[src/rtl/muldiv_pkg.sv]
// Shared encodings for the iterative multiply/divide unit.
package muldiv_pkg;

  typedef enum logic [2:0] {
    OP_MUL    = 3'd0,
    OP_MULH   = 3'd1,
    OP_MULHSU = 3'd2,
    OP_MULHU  = 3'd3,
    OP_DIV    = 3'd4,
    OP_DIVU   = 3'd5,
    OP_REM    = 3'd6,
    OP_REMU   = 3'd7
  } op_e;

  typedef enum logic [1:0] {
    ST_IDLE = 2'd0,
    ST_BUSY = 2'd1,
    ST_DONE = 2'd2
  } state_e;

endpackage

[src/rtl/muldiv_prep.sv]
// Operand decode: signedness, magnitudes, divide-by-zero / overflow detection.
// Purely combinational; no backpressure.
module muldiv_prep
  import muldiv_pkg::*;
#(
  parameter int XLEN = 32
) (
  input  op_e             op_i,
  input  logic [XLEN-1:0] a_i,
  input  logic [XLEN-1:0] b_i,
  output logic            is_div_o,
  output logic            a_neg_o,
  output logic            b_neg_o,
  output logic [XLEN-1:0] a_mag_o,
  output logic [XLEN-1:0] b_mag_o,
  output logic            special_o,
  output logic            div_zero_o,
  output logic [XLEN-1:0] special_res_o
);

  logic a_signed;
  logic b_signed;
  logic ovf;

  always_comb begin
    a_signed   = op_i inside {OP_MUL, OP_MULH, OP_MULHSU, OP_DIV, OP_REM};
    b_signed   = op_i inside {OP_MUL, OP_MULH, OP_DIV, OP_REM};
    a_neg_o    = a_signed & a_i[XLEN-1];
    b_neg_o    = b_signed & b_i[XLEN-1];
    a_mag_o    = a_neg_o ? -a_i : a_i;
    b_mag_o    = b_neg_o ? -b_i : b_i;
    is_div_o   = op_i[2];
    div_zero_o = is_div_o & (b_i == '0);
    ovf        = (op_i inside {OP_DIV, OP_REM}) &
                 (a_i == {1'b1, {(XLEN-1){1'b0}}}) & (&b_i);
    special_o  = div_zero_o | ovf;

    // op[1] separates REM/REMU from DIV/DIVU
    special_res_o = '0;
    if (div_zero_o)
      special_res_o = op_i[1] ? a_i : '1;
    else if (ovf)
      special_res_o = op_i[1] ? '0 : a_i;
  end

endmodule

[src/rtl/muldiv_unit.sv]
// Iterative RV M-extension multiply/divide: XLEN BUSY cycles, specials optionally immediate.
// Result held in DONE until out_ready; kill aborts BUSY or DONE back to IDLE.
module muldiv_unit
  import muldiv_pkg::*;
#(
  parameter int XLEN         = 32,
  parameter int FAST_SPECIAL = 1
) (
  input  logic            clk,
  input  logic            rst_n,
  input  logic            in_valid,
  output logic            in_ready,
  input  logic [2:0]      op,
  input  logic [XLEN-1:0] a,
  input  logic [XLEN-1:0] b,
  input  logic            kill,
  output logic            out_valid,
  input  logic            out_ready,
  output logic [XLEN-1:0] result,
  output logic            div_zero,
  output logic            busy
);

  localparam int CW = $clog2(XLEN) + 1;

  state_e            state_q, state_d;
  logic [CW-1:0]     cnt_q, cnt_d;
  op_e               op_q, op_d;
  logic [XLEN-1:0]   hi_q, hi_d, lo_q, lo_d, opd_q, opd_d;
  logic              neg_q, neg_d, rneg_q, rneg_d;
  logic              spec_q, spec_d, dzp_q, dzp_d;
  logic [XLEN-1:0]   spec_res_q, spec_res_d;
  logic [XLEN-1:0]   result_q, result_d;
  logic              div_zero_q, div_zero_d;

  logic              p_is_div, p_a_neg, p_b_neg, p_special, p_div_zero;
  logic [XLEN-1:0]   p_a_mag, p_b_mag, p_special_res;

  logic [XLEN:0]     sum;
  logic [XLEN:0]     shifted;
  logic              ge;
  logic [XLEN-1:0]   hi_n, lo_n;
  logic [2*XLEN-1:0] prod, prod_s;
  logic [XLEN-1:0]   quo_s, rem_s, final_res;

  muldiv_prep #(.XLEN(XLEN)) u_prep (
    .op_i          (op_e'(op)),
    .a_i           (a),
    .b_i           (b),
    .is_div_o      (p_is_div),
    .a_neg_o       (p_a_neg),
    .b_neg_o       (p_b_neg),
    .a_mag_o       (p_a_mag),
    .b_mag_o       (p_b_mag),
    .special_o     (p_special),
    .div_zero_o    (p_div_zero),
    .special_res_o (p_special_res)
  );

  // One iteration: shift-add multiply on {hi,lo}, or restoring divide with quotient into lo
  always_comb begin
    sum     = {1'b0, hi_q} + (lo_q[0] ? {1'b0, opd_q} : '0);
    shifted = {hi_q, lo_q[XLEN-1]};
    ge      = shifted >= {1'b0, opd_q};
    if (op_q[2]) begin
      hi_n = ge ? XLEN'(shifted - {1'b0, opd_q}) : shifted[XLEN-1:0];
      lo_n = {lo_q[XLEN-2:0], ge};
    end else begin
      hi_n = sum[XLEN:1];
      lo_n = {sum[0], lo_q[XLEN-1:1]};
    end

    prod   = {hi_n, lo_n};
    prod_s = neg_q ? -prod : prod;
    quo_s  = neg_q ? -lo_n : lo_n;
    rem_s  = rneg_q ? -hi_n : hi_n;
    case (op_q)
      OP_MUL:                        final_res = prod_s[XLEN-1:0];
      OP_MULH, OP_MULHSU, OP_MULHU:  final_res = prod_s[2*XLEN-1:XLEN];
      OP_DIV, OP_DIVU:               final_res = quo_s;
      OP_REM, OP_REMU:               final_res = rem_s;
      default:                       final_res = '0;
    endcase
    if (spec_q)
      final_res = spec_res_q;
  end

  always_comb begin
    state_d    = state_q;
    cnt_d      = cnt_q;
    op_d       = op_q;
    hi_d       = hi_q;
    lo_d       = lo_q;
    opd_d      = opd_q;
    neg_d      = neg_q;
    rneg_d     = rneg_q;
    spec_d     = spec_q;
    dzp_d      = dzp_q;
    spec_res_d = spec_res_q;
    result_d   = result_q;
    div_zero_d = div_zero_q;

    case (state_q)
      ST_IDLE: begin
        if (in_valid) begin
          op_d       = op_e'(op);
          cnt_d      = '0;
          hi_d       = '0;
          lo_d       = p_is_div ? p_a_mag : p_b_mag;
          opd_d      = p_is_div ? p_b_mag : p_a_mag;
          neg_d      = p_a_neg ^ p_b_neg;
          rneg_d     = p_a_neg;
          spec_d     = p_special;
          dzp_d      = p_div_zero;
          spec_res_d = p_special_res;
          if ((FAST_SPECIAL != 0) && p_special) begin
            state_d    = ST_DONE;
            result_d   = p_special_res;
            div_zero_d = p_div_zero;
          end else begin
            state_d = ST_BUSY;
          end
        end
      end
      ST_BUSY: begin
        if (kill) begin
          state_d = ST_IDLE;
        end else begin
          hi_d  = hi_n;
          lo_d  = lo_n;
          cnt_d = cnt_q + CW'(1);
          if (cnt_q == CW'(XLEN-1)) begin
            state_d    = ST_DONE;
            result_d   = final_res;
            div_zero_d = dzp_q;
          end
        end
      end
      ST_DONE: begin
        if (kill || out_ready)
          state_d = ST_IDLE;
      end
      default: state_d = ST_IDLE;
    endcase
  end

  always_ff @(posedge clk or negedge rst_n) begin
    if (!rst_n) begin
      state_q    <= ST_IDLE;
      cnt_q      <= '0;
      op_q       <= OP_MUL;
      hi_q       <= '0;
      lo_q       <= '0;
      opd_q      <= '0;
      neg_q      <= 1'b0;
      rneg_q     <= 1'b0;
      spec_q     <= 1'b0;
      dzp_q      <= 1'b0;
      spec_res_q <= '0;
      result_q   <= '0;
      div_zero_q <= 1'b0;
    end else begin
      state_q    <= state_d;
      cnt_q      <= cnt_d;
      op_q       <= op_d;
      hi_q       <= hi_d;
      lo_q       <= lo_d;
      opd_q      <= opd_d;
      neg_q      <= neg_d;
      rneg_q     <= rneg_d;
      spec_q     <= spec_d;
      dzp_q      <= dzp_d;
      spec_res_q <= spec_res_d;
      result_q   <= result_d;
      div_zero_q <= div_zero_d;
    end
  end

  assign in_ready  = (state_q == ST_IDLE);
  assign out_valid = (state_q == ST_DONE);
  assign busy      = (state_q != ST_IDLE);
  assign result    = result_q;
  assign div_zero  = div_zero_q;

endmodule

[config.mk]
export PLATFORM = asap7
export DESIGN_NAME = muldiv_unit
export DESIGN_NICKNAME = d
export VERILOG_FILES = /design/src/rtl/muldiv_pkg.sv /design/src/rtl/muldiv_prep.sv /design/src/rtl/muldiv_unit.sv
export SDC_FILE = /design/constraint.sdc
export NUM_CORES = 1
export LEC_CHECK = 0
export BUFFER_PORTS_ARGS = -buffer_cell BUFx2_ASAP7_75t_R
export CORE_MARGIN = 0.75
export CORE_UTILIZATION = 64
export CORNER = BC
export DETAILED_ROUTE_END_ITERATION = 8
export PLACE_DENSITY = 0.84
export SETUP_SLACK_MARGIN = 40.0
export SKIP_CTS_REPAIR_TIMING = 1
export SLEW_MARGIN = 20
export SYNTH_ARGS = -nofsm -noshare
export SYNTH_HDL_FRONTEND = slang
export SYNTH_HIERARCHICAL = 1
export SYNTH_MINIMUM_KEEP_SIZE = 0
export SYNTH_SLANG_ARGS = --single-unit
[constraint.sdc]
# times in ps, capacitances in fF
create_clock -name clk -period 847 [get_ports clk]
set_input_delay 127.05 -clock clk [delete_from_list [all_inputs] [get_ports clk]]
set_output_delay 127.05 -clock clk [all_outputs]
set_load 2 [all_outputs]
# After elaboration in Yosys (flattened, before gate mapping)
# Cells that the tools add are included.
totals:
  regBits: 176
  input_bits: 72
  out_inout_bits: 36
  wordCells: 110
op_classes:
  addsub: 8
  order_cmp: 1
  eq_ne: 21
  mux: 42
  bitwise: 7
  reduce_logical: 18
op_table:
  columns: ["operator", "count"]
  rows:
  - ["32-bit two-way mux", 23]
  - ["32-bit case mux with 2 select lines", 3]
  - ["32-bit negator", 4]
  - ["32-bit case mux with 4 select lines", 1]
  - ["64-bit two-way mux", 1]
  - ["64-bit negator", 1]
  - ["32-bit by 32-bit adder with 33-bit output", 1]
  - ["33-bit by 32-bit >= comparator with 1-bit output", 1]
  - ["32-bit == test (second input constant)", 1]
  - ["32-bit zero test", 1]
  - ["32-bit AND reduction", 1]
  - ["32-bit subtractor", 1]
  - ["3-bit == test (second input constant)", 6]
  - ["6-bit two-way mux", 2]
  - ["6-bit case mux with 2 select lines", 1]
  - ["2-bit two-way mux", 5]
  - ["3-bit by 2-bit == test with 1-bit output (second input constant)", 3]
  - ["6-bit by 1-bit adder with 6-bit output (second input constant)", 1]
  - ["3-bit by 1-bit == test with 1-bit output (second input constant)", 2]
  - ["6-bit by 5-bit == test with 1-bit output (second input constant)", 1]
  - ["3-bit zero test", 2]
  - ["2-bit inequality test (second input constant)", 3]
  - ["2-bit case mux with 3 select lines", 1]
  - ["3-bit AND reduction", 2]
  - ["18 further kinds", 29]

# Longest topological paths before layout
# Gate-level depths: netlist (run 1).
logic_depth:
  ltp_word: 10
  ltp_mapped: 26
  mapped_depth_nobuf: 18

# Cells and area by module
# Netlist (run 1), hierarchy kept.
by_module_without_submodules:
  columns: ["module", "n_inst", "cells_per_inst", "area_each_um2", "seq_area_each_um2"]
  rows:
  - ["muldiv_unit", 1, 2425, 305.072, 66.718]
  - ["muldiv_prep", 1, 265, 30.866, 0.000]

# Least setup slack after synthesis (run 1)
# No wires, ideal clock.
synth_timing:
  path_kind: "register to register"
  from: "reg lo_q[0]"
  to: "reg result_q[31] (netlist: result[31])"
  setup_ps: 15.4
  t_arrival_ps: 604.9
  required_time_ps: 831.6
  setup_slack_ps: 226.7
  path_stages_with_launch: 27
  path_buffers: 8
  synth_period_minus_slack_ps: 620.3
  cell_sequence: "DFFASRHQNx1 BUFx3 BUFx3 BUFx3 BUFx2 BUFx2 BUFx2 OR2x2 FAx1 INVx1 OR3x1 OA211x2 OA211x2 BUFx2 AOI211x1 OR3x1 AND3x1 OR4x1 AND4x1 AND4x1 BUFx3 AND4x1 AO21x1 OAI22x1 OR5x1 AO221x1 AOI22x1"
synth_between:
  elab_chain_cells: 10
  elab_cells_between_ends: 15
  cone_classes: "4 x add/sub; 11 x mux"
synth_rtl:
  columns: ["element", "line_no", "source"]
  rows:
  - ["start, declared", "muldiv_unit.sv:29", "logic [XLEN-1:0] hi_q, hi_d, lo_q, lo_d, opd_q, opd_d;"]
  - ["start signal, assigned", "muldiv_unit.sv:167", "lo_q <= lo_d;"]
  - ["32-bit two-way mux", "muldiv_unit.sv:62", "sum = {1'b0, hi_q} + (lo_q[0] ? {1'b0, opd_q} : '0);"]
  - ["32-bit by 32-bit adder with 33-bit output", "muldiv_unit.sv:62", null]
  - ["32-bit two-way mux", "muldiv_unit.sv:65", "if (op_q[2]) begin"]
  - ["64-bit negator (tied with other cells)", "muldiv_unit.sv:74", "prod_s = neg_q ? -prod : prod;"]
  - ["64-bit two-way mux (tied with other cells)", "muldiv_unit.sv:74", null]
  - ["32-bit case mux with 4 select lines *", "muldiv_unit.sv:77", "case (op_q)"]
  - ["32-bit two-way mux *", "muldiv_unit.sv:84", "if (spec_q)"]
  - ["32-bit two-way mux *", "muldiv_unit.sv:132", "if (cnt_q == CW'(XLEN-1)) begin"]
  - ["32-bit two-way mux *", "muldiv_unit.sv:126", "if (kill) begin"]
  - ["32-bit case mux with 2 select lines *", "muldiv_unit.sv:103", "case (state_q)"]
  - ["end signal, assigned", "muldiv_unit.sv:174", "result_q <= result_d;"]
  - ["end, declared", "muldiv_unit.sv:33", "logic [XLEN-1:0] result_q, result_d;"]
# Every way passes the cells marked *; elsewhere a longest branch is shown, timed or not. The select of a mux whose other input is x is not followed.
# A chain may end at the register's enable or synchronous reset.

# Worst setup path in the final report (run 1)
layout_timing:
  from: "reg hi_q[6]"
  to: "reg result_q[22] (netlist: result[22])"
layout_between:
  elab_chain_cells: 10
  elab_cells_between_ends: 17
  cone_classes: "5 x add/sub; 1 x order compare; 11 x mux"
layout_rtl:
  columns: ["element", "line_no", "source"]
  rows:
  - ["start, declared", "muldiv_unit.sv:29", null]
  - ["start signal, assigned", "muldiv_unit.sv:166", "hi_q <= hi_d;"]
  - ["32-bit subtractor / 33-bit by 32-bit >= comparator with 1-bit output (equally long branches)", "muldiv_unit.sv:66, muldiv_unit.sv:64", null]
  - ["32-bit two-way mux", "muldiv_unit.sv:66", "hi_n = ge ? XLEN'(shifted - {1'b0, opd_q}) : shifted[XLEN-1:0];"]
  - ["32-bit two-way mux", "muldiv_unit.sv:65", null]
  - ["64-bit negator / 32-bit negator (equally long branches)", "muldiv_unit.sv:74, muldiv_unit.sv:76", null]
  - ["64-bit two-way mux / 32-bit two-way mux (equally long branches)", "muldiv_unit.sv:74, muldiv_unit.sv:76", null]
  - ["32-bit case mux with 4 select lines *", "muldiv_unit.sv:77", null]
  - ["32-bit two-way mux *", "muldiv_unit.sv:84", null]
  - ["32-bit two-way mux *", "muldiv_unit.sv:132", null]
  - ["32-bit two-way mux *", "muldiv_unit.sv:126", null]
  - ["32-bit case mux with 2 select lines *", "muldiv_unit.sv:103", null]
# Marked as above.

==> impl_results.md, run 1 <==
* Tightest Pin Transition at 253 ps
* GR Overflow Total at 0
* Final Routed Wirelength at 9370 µm
* Boundary pin count at 108
* Share of the cycle needed by the critical path after routing at 78.3%
* Number of nets with antenna violations after routing at 0
* Count of final max-slew check failures at 0
* Width of the die at 24.4 µm
* Die area at 596 µm²
* Fill cells at 2,684
* Proportion of register bits with asynchronous set or reset after synthesis at 100%
* TritonCTS clock tree: built
* Detailed-routing iteration count for the pre-antenna-repair pass at 5
* Maximum fanout along the worst path at 30
* Cell area reported after detailed placement at 340 µm²
* Max_cap viols at 0
* Clock-pin slew on the worst setup and hold paths at 12 ps
* Path type of the worst setup path: flip-flop to flip-flop
* Most repeated cell in the gate-level netlist after synthesis: AO21x1_ASAP7_75t_R
* Post-Route Setup TNS at 0 ps
* Total track usage at 18.6%
* Hold Fails Final Rpt at 0
* Worst-case clock skew at 26.8 ps
* Total half-perimeter wirelength after legalization and detailed placement at 7090 µm
* CP required at 912 ps
* Iteration-0 DRC count of the detailed router at 990
* Clock insertion delay at the later pin of the skew report at 80 ps
* Most frequent cells after synthesis: AO21x1_ASAP7_75t_R, AND2x2_ASAP7_75t_R, BUFx2_ASAP7_75t_R
* Largest net degree at the start of global routing at 117
* Worst vdd ir at 0.00442 V
* CP arrival at 728 ps
* Core Box Area at 519 µm²
* Part of the Yosys area used for sequential elements at 19.9%
* Number of storage elements in the synthesis netlist at 176
* Floorplan row count at 84
* Yosys top cell area share at 19.9%
* Area growth from synthesis to final layout at 3.71%
* DR vias at 28,200
* Number of warnings reported in the yosys synthesis log at 33
* Final nets at 2,855
* Routed wire per std cell at 3.16 µm
* Post-route DRC at 0
* Post-layout utilization of the core at 67.1%
* Fraction of final layout cells sized beyond drive strength 1 at 38.8%
* Final count of negative-setup-slack endpoints at 0
* Register area at 66.7 µm²
* Area of combinational cells with multiple inputs at 244 µm²
* Most common flop cell mapped by yosys: DFFASRHQNx1_ASAP7_75t_R
* Via density per instance at 9.54
* Overall die height at 24.4 µm
* Minimum clock period after layout at 663 ps
* Summed instance area of the synthesized netlist at 336 µm²
* GPL Wtd Cong at 0.667
* Number of standard cells in the layout, taps in and fillers out at 2,961
* Initial core utilization at 64.7%
* Placed instance count at 2,930
* Power Density at 13,200 nW/µm²
* Nature of the critical path startpoint: flip-flop
* Clk sinks at 176
* Total clock buffers created by CTS at 17
* Number of buffers on the longest clock path at 2
* Peak Freq at 1510 MHz
* Yosys top cell by area: DFFASRHQNx1_ASAP7_75t_R
* Count of input and output buffers at 107
* Count of unique library cells instantiated by Yosys at 54
* Antenna Cells at 0
* Cell types occupying the most area after synthesis: DFFASRHQNx1_ASAP7_75t_R, XNOR2x2_ASAP7_75t_R, AO21x1_ASAP7_75t_R
* Critical path endpoint category: flip-flop
* Leakage at 211 nW
* Wire length of the first global-routing pass at 13,700 µm
* Min-Delay Path Class: flip-flop to flip-flop
* Synthesized instance count at 2,690
* Number of global-route vias before repair at 24,100
* Relative max-transition margin at 21.0%
* Clock root buffer master: BUFx8_ASAP7_75t_R
* Final std cell area, no fill at 348 µm²
* Worst slack on hold paths at 39.3 ps
* Average cell area after synthesis at 0.125 µm²
* Status: completed
* Number of levels in the clock H-tree at 4
* Unrepaired setup endpoints after global routing: false
## through the flow
step / setup slack [ps] / power [W]
2_1_floorplan: 227 / 0.00376
3_3_place_gp: 210 / 0.00411
3_5_place_dp: 199 / 0.00415
4_1_cts: 195 / 0.00452
5_1_grt: 172 / 0.00469
6_report: 184 / 0.00460
## final timing paths
check | from | to | slack (ps) | cells after the start
setup / recovery | hi_q[6] | result[22] | 184 | 16
hold / removal | div_zero | div_zero | 39 | 1
setup reg to reg | hi_q[6] | result[22] | 184 | 16
hold reg to reg | div_zero | div_zero | 39 | 1
max in group asynchronous | rst_n | hi_q[18] | 639 | 2
min in group asynchronous | rst_n | lo_q[11] | 84 | 1
## report_power, final
group	switching [W]	internal, W
Combinational	0.00179	0.00171
Sequential	0.000292	0.000449
Clock	0.000155	0.000206
Total	0.00223	0.00237
## final cells by class
cell class	count	area share, %
Multi-Input combinational cell	2123	70.1
Sequential cell	176	19.1
Timing Repair Buffer	125	2.72
Tie cell	176	2.21
Inverter	162	2.08
Clock buffer	18	1.59
Tap cell	168	1.41
Clock inverter	13	0.741
## critical path, stage by stage, from the launching register on
cell and delay (ps):
DFFASRHQNx1_ASAP7_75t_R 79, INVx1_ASAP7_75t_R 37, OA211x2_ASAP7_75t_R 34, OR3x1_ASAP7_75t_R 21
OA22x2_ASAP7_75t_R 21, AOI221x1_ASAP7_75t_R 33, OA22x2_ASAP7_75t_R 66, NAND2x1_ASAP7_75t_R 64
AOI221x1_ASAP7_75t_R 57, AND4x1_ASAP7_75t_R 43, AND4x2_ASAP7_75t_R 48, AO31x2_ASAP7_75t_R 22
XNOR2x2_ASAP7_75t_R 24, AO221x1_ASAP7_75t_R 21, OA211x2_ASAP7_75t_R 27, OR3x1_ASAP7_75t_R 21
OA211x2_ASAP7_75t_R 27
## layer usage
layer,vias to the layer above,global-route usage (%),routed length (µm)
M6,0,0,4
M4,286,5.58,1630
M7,-,0,0
M1,9739,-,-
M2,15200,42.5,2780
M3,2998,38.1,4620
M5,8,4.69,338
## cell usage in the layout (no fill, tap or decap), types with 64 or more instances in the layout
cell type	count
XNOR2x2_ASAP7_75t_R	157
INVx1_ASAP7_75t_R	154
OA211x2_ASAP7_75t_R	127
DFFASRHQNx1_ASAP7_75t_R	176
XOR2x2_ASAP7_75t_R	101
TIEHIx1_ASAP7_75t_R	176
OR3x1_ASAP7_75t_R	64
AND2x2_ASAP7_75t_R	193
NOR2x1_ASAP7_75t_R	122
AO21x1_ASAP7_75t_R	243
AOI21x1_ASAP7_75t_R	83
AO221x1_ASAP7_75t_R	80
BUFx2_ASAP7_75t_R	106
OR2x2_ASAP7_75t_R	69
OAI21x1_ASAP7_75t_R	69
OA21x2_ASAP7_75t_R	126
AND3x1_ASAP7_75t_R	102
NAND2x1_ASAP7_75t_R	147
## flip-flops by register name (all words and copies together), names as in the netlist, 2 cells and up
| name | count |
|---|---|
| hi_q | 32 |
| lo_q | 32 |
| opd_q | 32 |
| result | 32 |
| spec_res_q | 32 |
| cnt_q | 6 |
| op_q | 3 |
| state_q | 2 |
## cell families after synthesis
logic type / after synthesis / share of synthesized area (%)
xor gates and xnor gates: 265 / 12.7
adders and majority gates: 32 / 1.29
other: 1 / 0.0130
and+or+nand+nor: 869 / 24.1
DFF: 176 / 19.9
buffers and inverters: 390 / 7.48
AOI/OAI and AO/OA: 957 / 34.5
(Power assumes the default switching activity.)
==> run 2: changes to the inputs <==
CORE_UTILIZATION = 58   (was 64)
PLACE_DENSITY = 0.81   (was 0.84)
clock period = 590 ps   (was 847 ps; I/O delays follow)
==> impl_results.md, run 2 (synthesis results as in run 1) <==
* CP arrival at 601 ps
* Fraction of final layout cells sized beyond drive strength 1 at 40.7%
* GPL Wtd Cong at 0.663
* Number of levels in the clock H-tree at 4
* Boundary pin count at 108
* Wire length of the first global-routing pass at 13,900 µm
* Tightest Pin Transition at 241 ps
* Via density per instance at 9.39
* DR vias at 28,600
* Final Routed Wirelength at 9450 µm
* Minimum clock period after layout at 546 ps
* Worst-case clock skew at 20.9 ps
* Crit path largest cell delay at 55 ps
* Post-layout utilization of the core at 62.6%
* Clock network power share at 7.9%
* Total track usage at 17.1%
* Area growth from synthesis to final layout at 6.36%
* Worst slack on hold paths at 39.1 ps
* Number of nets with antenna violations after routing at 0
* Net switching component of the power at 0.00325 W
* Post-Route Setup TNS at 0 ps
* Initial core utilization at 58.8%
* Antenna Cells at 0
* Total clock buffers created by CTS at 17
* Min-Delay Path Class: flip-flop to flip-flop
* Switching share of power at 48.1%
* Cell with the most instances on the worst path: AO21x1_ASAP7_75t_R
* Most common cell after layout, fill and taps aside: AO21x1_ASAP7_75t_R
* Internal Power at 0.00350 W
* Relative max-transition margin at 24.8%
* Width of the die at 25.6 µm
* Routed wire per std cell at 3.10 µm
* Number of buffers on the longest clock path at 2
* Path type of the worst setup path: flip-flop to flip-flop
* Iteration-0 DRC count of the detailed router at 1,040
* Critical Path, Cell by Cell: BUFx6f, BUFx3, NOR2x1, XNOR2x2, OA31x2, AO21x1, OR5x1, AO21x1, AND2x2, XNOR2x2, NAND2x1, OA31x2, AND5x1, AO21x1, OAI22x1, OR5x1, AO221x1, AOI22x1
* Final count of negative-setup-slack endpoints at 0
* Overall die height at 25.6 µm
* Share of the cycle needed by the critical path after routing at 92.5%
* Floorplan row count at 88
* Total half-perimeter wirelength after legalization and detailed placement at 7210 µm
* Clock-pin slew on the worst setup and hold paths at 12 ps
* Count of final max-slew check failures at 0
* Maximum fanout along the worst path at 45
* Number of global-route vias before repair at 24,300
* Leakage at 219 nW
* Nature of the critical path startpoint: flip-flop
* Unrepaired setup endpoints after global routing: false
* Hold Fails Final Rpt at 0
* Detailed-routing iteration count for the pre-antenna-repair pass at 7
* Count of input and output buffers at 107
* Combinational Power Share at 78.9%
* Sequential cell fraction of total power at 13.2%
* Core Box Area at 571 µm²
* Fill cells at 2,850
* Slowest library cell on the worst path: BUFx3_ASAP7_75t_R
* Final nets at 2,928
* GR Overflow Total at 0
* Placed instance count at 2,996
* Critical path endpoint category: flip-flop
* TritonCTS clock tree: built
* Die area at 654 µm²
* Clock insertion delay at the later pin of the skew report at 75 ps
* Peak Freq at 1830 MHz
* CP required at 645 ps
* Status: completed
* Post-route DRC at 0
* Max_cap viols at 0
* Worst vdd ir at 0.00609 V
* Clock root buffer master: BUFx8_ASAP7_75t_R
* Power Density at 18,900 nW/µm²
* Largest net degree at the start of global routing at 82
* Commonest cells after routing, fill and taps aside: AO21x1_ASAP7_75t_R, AND2x2_ASAP7_75t_R, DFFASRHQNx1_ASAP7_75t_R, TIEHIx1_ASAP7_75t_R, XNOR2x2_ASAP7_75t_R
* Number of standard cells in the layout, taps in and fillers out at 3,043
* Clk sinks at 176
-- run 2: cell count changes in the layout (fill, tap and decap cells not counted), sizes merged --
cell,delta
BUF,+73
CKINVDC,+1
-- run 2: final cells by class --
type,instances,area (µm²),share of cell area [%]
clock inverter,14,3.13,0.877
clock buffer,18,5.54,1.55
tie,176,7.70,2.15
timing repair buffer,198,17.3,4.84
tap,176,5.13,1.44
sequential,176,66.7,18.7
inverter,162,7.28,2.04
multi-input combinational,2123,245,68.4
-- run 2: power by group through the flow --
stage | registers [W] | clock network (W) | logic, W
3_3_place_gp | 0.000896 | 0 | 0.00513
3_5_place_dp | 0.000902 | 0 | 0.00517
4_1_cts | 0.000893 | 0.000533 | 0.00519
6_report | 0.000893 | 0.000535 | 0.00532
2_1_floorplan | 0.000765 | 0 | 0.00467
5_1_grt | 0.000902 | 0.000550 | 0.00544
-- run 2: stage by stage --
step / setup slack [ps] / power [W] / area [µm²]
after detailed placement: 48.1 / 0.00608 / 346
after global routing: 40.5 / 0.00689 / 357
after global placement: 52.3 / 0.00603 / 346
after CTS: 47.0 / 0.00662 / 355
after floorplan: 40.4 / 0.00544 / 345
final: 44.1 / 0.00675 / 357
-- run 2: critical path, delay by kind of cell, from the launching register on --
family,cells,cell delay [ps]
buffers and inverters,2,79
AND/OR/NAND/NOR,6,148
flip-flops,1,55
AO/OA/AOI/OAI,8,155
XOR/XNOR,2,48
-- run 2: final timing paths --
check	startpoint	endpoint	slack (ps)	depth (start not counted)
min in group asynchronous	rst_n	cnt_q[3]	47	1
max in group asynchronous	rst_n	opd_q[14]	424	2
hold / removal	result[12]	result[12]	39	1
hold reg to reg	result[12]	result[12]	39	1
setup reg to reg	lo_q[0]	result[31]	44	18
setup / recovery	lo_q[0]	result[31]	44	18
-- run 2: layer usage --
metal	part of all wire (%)	routed length (µm)	GRT usage, %
M7	0	0	0
M6	0.085	8	0
M5	3.3	311	3.82
M4	17	1590	6.25
M3	50	4730	35.5
M2	30	2810	37.9
==> run 3: changes to the inputs <==
==> constraint.sdc (replaced) <==
# times in ps, capacitances in fF
create_clock -name clk -period 590 [get_ports clk]
set_input_delay 177 -clock clk [delete_from_list [all_inputs] [get_ports clk]]
set_output_delay 177 -clock clk [all_outputs]
set_load 2 [all_outputs]
==> impl_results.md, run 3 (synthesis results as in run 1) <==
* Status: completed
* Unrepaired setup endpoints after global routing: false
* Total half-perimeter wirelength after legalization and detailed placement at 7300 µm
* Cell with the most instances on the worst path: AND5x1_ASAP7_75t_R
* GPL Wtd Cong at 0.651
* Power Density at 19,000 nW/µm²
* Fraction of final layout cells sized beyond drive strength 1 at 41.4%
* Antenna Cells at 0
* Worst-case clock skew at 13.5 ps
* Relative max-transition margin at 18.9%
* Detailed-routing iteration count for the pre-antenna-repair pass at 6
* Clock root buffer master: BUFx8_ASAP7_75t_R
* Tightest Pin Transition at 260 ps
* Critical Path, Cell by Cell: OR3x2, FAx1, INVx1, OR3x1, OA211x2, OA211x2, AOI211x1, OR3x1, AND3x1, OR4x2, AND4x1, AND5x1, AND5x1, OA21x2, OR2x2, AND5x1, OR4x1, AO22x1
* Final Routed Wirelength at 9650 µm
* Share of the cycle needed by the critical path after routing at 91.9%
* Maximum fanout along the worst path at 7
* Largest net degree at the start of global routing at 117
* Boundary pin count at 108
* Peak Freq at 1840 MHz
* Number of levels in the clock H-tree at 4
* Post-Route Setup TNS at 0 ps
* Count of final max-slew check failures at 0
* Number of global-route vias before repair at 24,500
* Core Box Area at 571 µm²
* Area growth from synthesis to final layout at 7.26%
* Final count of negative-setup-slack endpoints at 0
* Count of input and output buffers at 107
* Hold Fails Final Rpt at 0
* CP required at 640 ps
* TritonCTS clock tree: built
* Peak-usage layer in the global routing report: M2
* Slowest library cell on the worst path: DFFASRHQNx1_ASAP7_75t_R
* Width of the die at 25.6 µm
* Max_cap viols at 0
* Post-route DRC at 0
* M4 track utilization from global routing at 6.82%
* DR vias at 28,800
* GR Overflow Total at 0
* Floorplan row count at 88
* Critical path endpoint category: flip-flop
* Total clock buffers created by CTS at 17
* Setup slack, reg-to-reg at 48 ps
* CP arrival at 592 ps
* Clock-pin slew on the worst setup and hold paths at 14 ps
* Routed wire per std cell at 3.15 µm
* Minimum clock period after layout at 542 ps
* Path type of the worst setup path: flip-flop to flip-flop
* Worst vdd ir at 0.00650 V
* Clk sinks at 176
* Leakage at 222 nW
* Worst path top cell family by delay: simple AND/OR/NAND/NOR gates
* Number of buffers on the longest clock path at 2
* Via density per instance at 9.41
* Clock insertion delay at the later pin of the skew report at 70 ps
* Nature of the critical path startpoint: flip-flop
* Overall power consumption at 0.00685 W
* Fraction of M2 tracks used by global routing at 38.2%
* Total track usage at 17.4%
* Die area at 654 µm²
* Most common cell after layout, fill and taps aside: AO21x1_ASAP7_75t_R
* CP bufs+invs at 1
* M3 usage in global routing at 35.5%
* Iteration-0 DRC count of the detailed router at 1,003
* Commonest cells after routing, fill and taps aside: AO21x1_ASAP7_75t_R, AND2x2_ASAP7_75t_R, DFFASRHQNx1_ASAP7_75t_R, TIEHIx1_ASAP7_75t_R, XNOR2x2_ASAP7_75t_R
* Crit path largest cell delay at 57 ps
* Min-Delay Path Class: flip-flop to flip-flop
* Wire length of the first global-routing pass at 14,100 µm
* Number of nets with antenna violations after routing at 0
* Overall die height at 25.6 µm
* Final nets at 2,945
* Initial core utilization at 58.8%
run 3: cell count changes in the layout (fill, tap and decap cells not counted), moves of 2 or more:
cell                      previous run  this run
BUFx3_ASAP7_75t_R                   76        91
NOR2x2_ASAP7_75t_R                   0         7
BUFx16f_ASAP7_75t_R                 19        17
CKINVDCx5p33_ASAP7_75t_R             0         3
BUFx6f_ASAP7_75t_R                  11        13
NOR2x1_ASAP7_75t_R                 122       115
INVx5_ASAP7_75t_R                    5         2
INVx4_ASAP7_75t_R                    2         0
run 3: power by group:
group / switching (W) / total [W] / internal [W] / leakage, nW
logic: 0.00281 / 0.00543 / 0.00261 / 195
clock network: 0.000248 / 0.000547 / 0.000299 / 7.16
registers: 0.000238 / 0.000881 / 0.000643 / 19.6
total: 0.00330 / 0.00685 / 0.00356 / 222
run 3: final cells by class:
cell class                 instances  area (µm²)
inverter                         162        7.26
clock buffer                      18        5.54
multi-input combinational       2123         245
sequential                       176        66.7
timing repair buffer             215        18.7
fill                            2814         211
tap                              176        5.13
tie                              176        7.70
clock inverter                    14        4.29
run 3: final timing paths:
kind | startpoint | to | cells after the start
worst min register to register | result[12] | result[12] | 1
min in group asynchronous | rst_n | cnt_q[2] | 1
worst max-delay path | opd_q[0] | result[25] | 18
worst min-delay path | result[12] | result[12] | 1
max in group asynchronous | rst_n | hi_q[28] | 2
worst max register to register | opd_q[0] | result[25] | 18
run 3: per-stage QoR:
stage / area (µm²) / setup slack [ps] / utilization (%) / hold WS (ps) / std cells
2_1_floorplan: 345 / 40.4 / - / 37.2 / 2865
3_3_place_gp: 347 / 48.9 / 60.7 / 38.6 / 3000
3_5_place_dp: 347 / 40.9 / 60.7 / 38.9 / 3000
4_1_cts: 357 / 37.8 / 62.5 / 39.1 / 3032
5_1_grt: 360 / 39.4 / 63.1 / 40.4 / 3060
6_report: 360 / 47.8 / 63.1 / 39.1 / 3060
run 3: per-layer routing:
layer  up-vias  share of wire, %  routed length (µm)
M7           -             0.041                   4
M6           2              0.17                  16
M5          17               3.4                 332
M4         328                17                1660
M3        2929                49                4760
M2       15600                30                2880
M1        9921                 -                   -
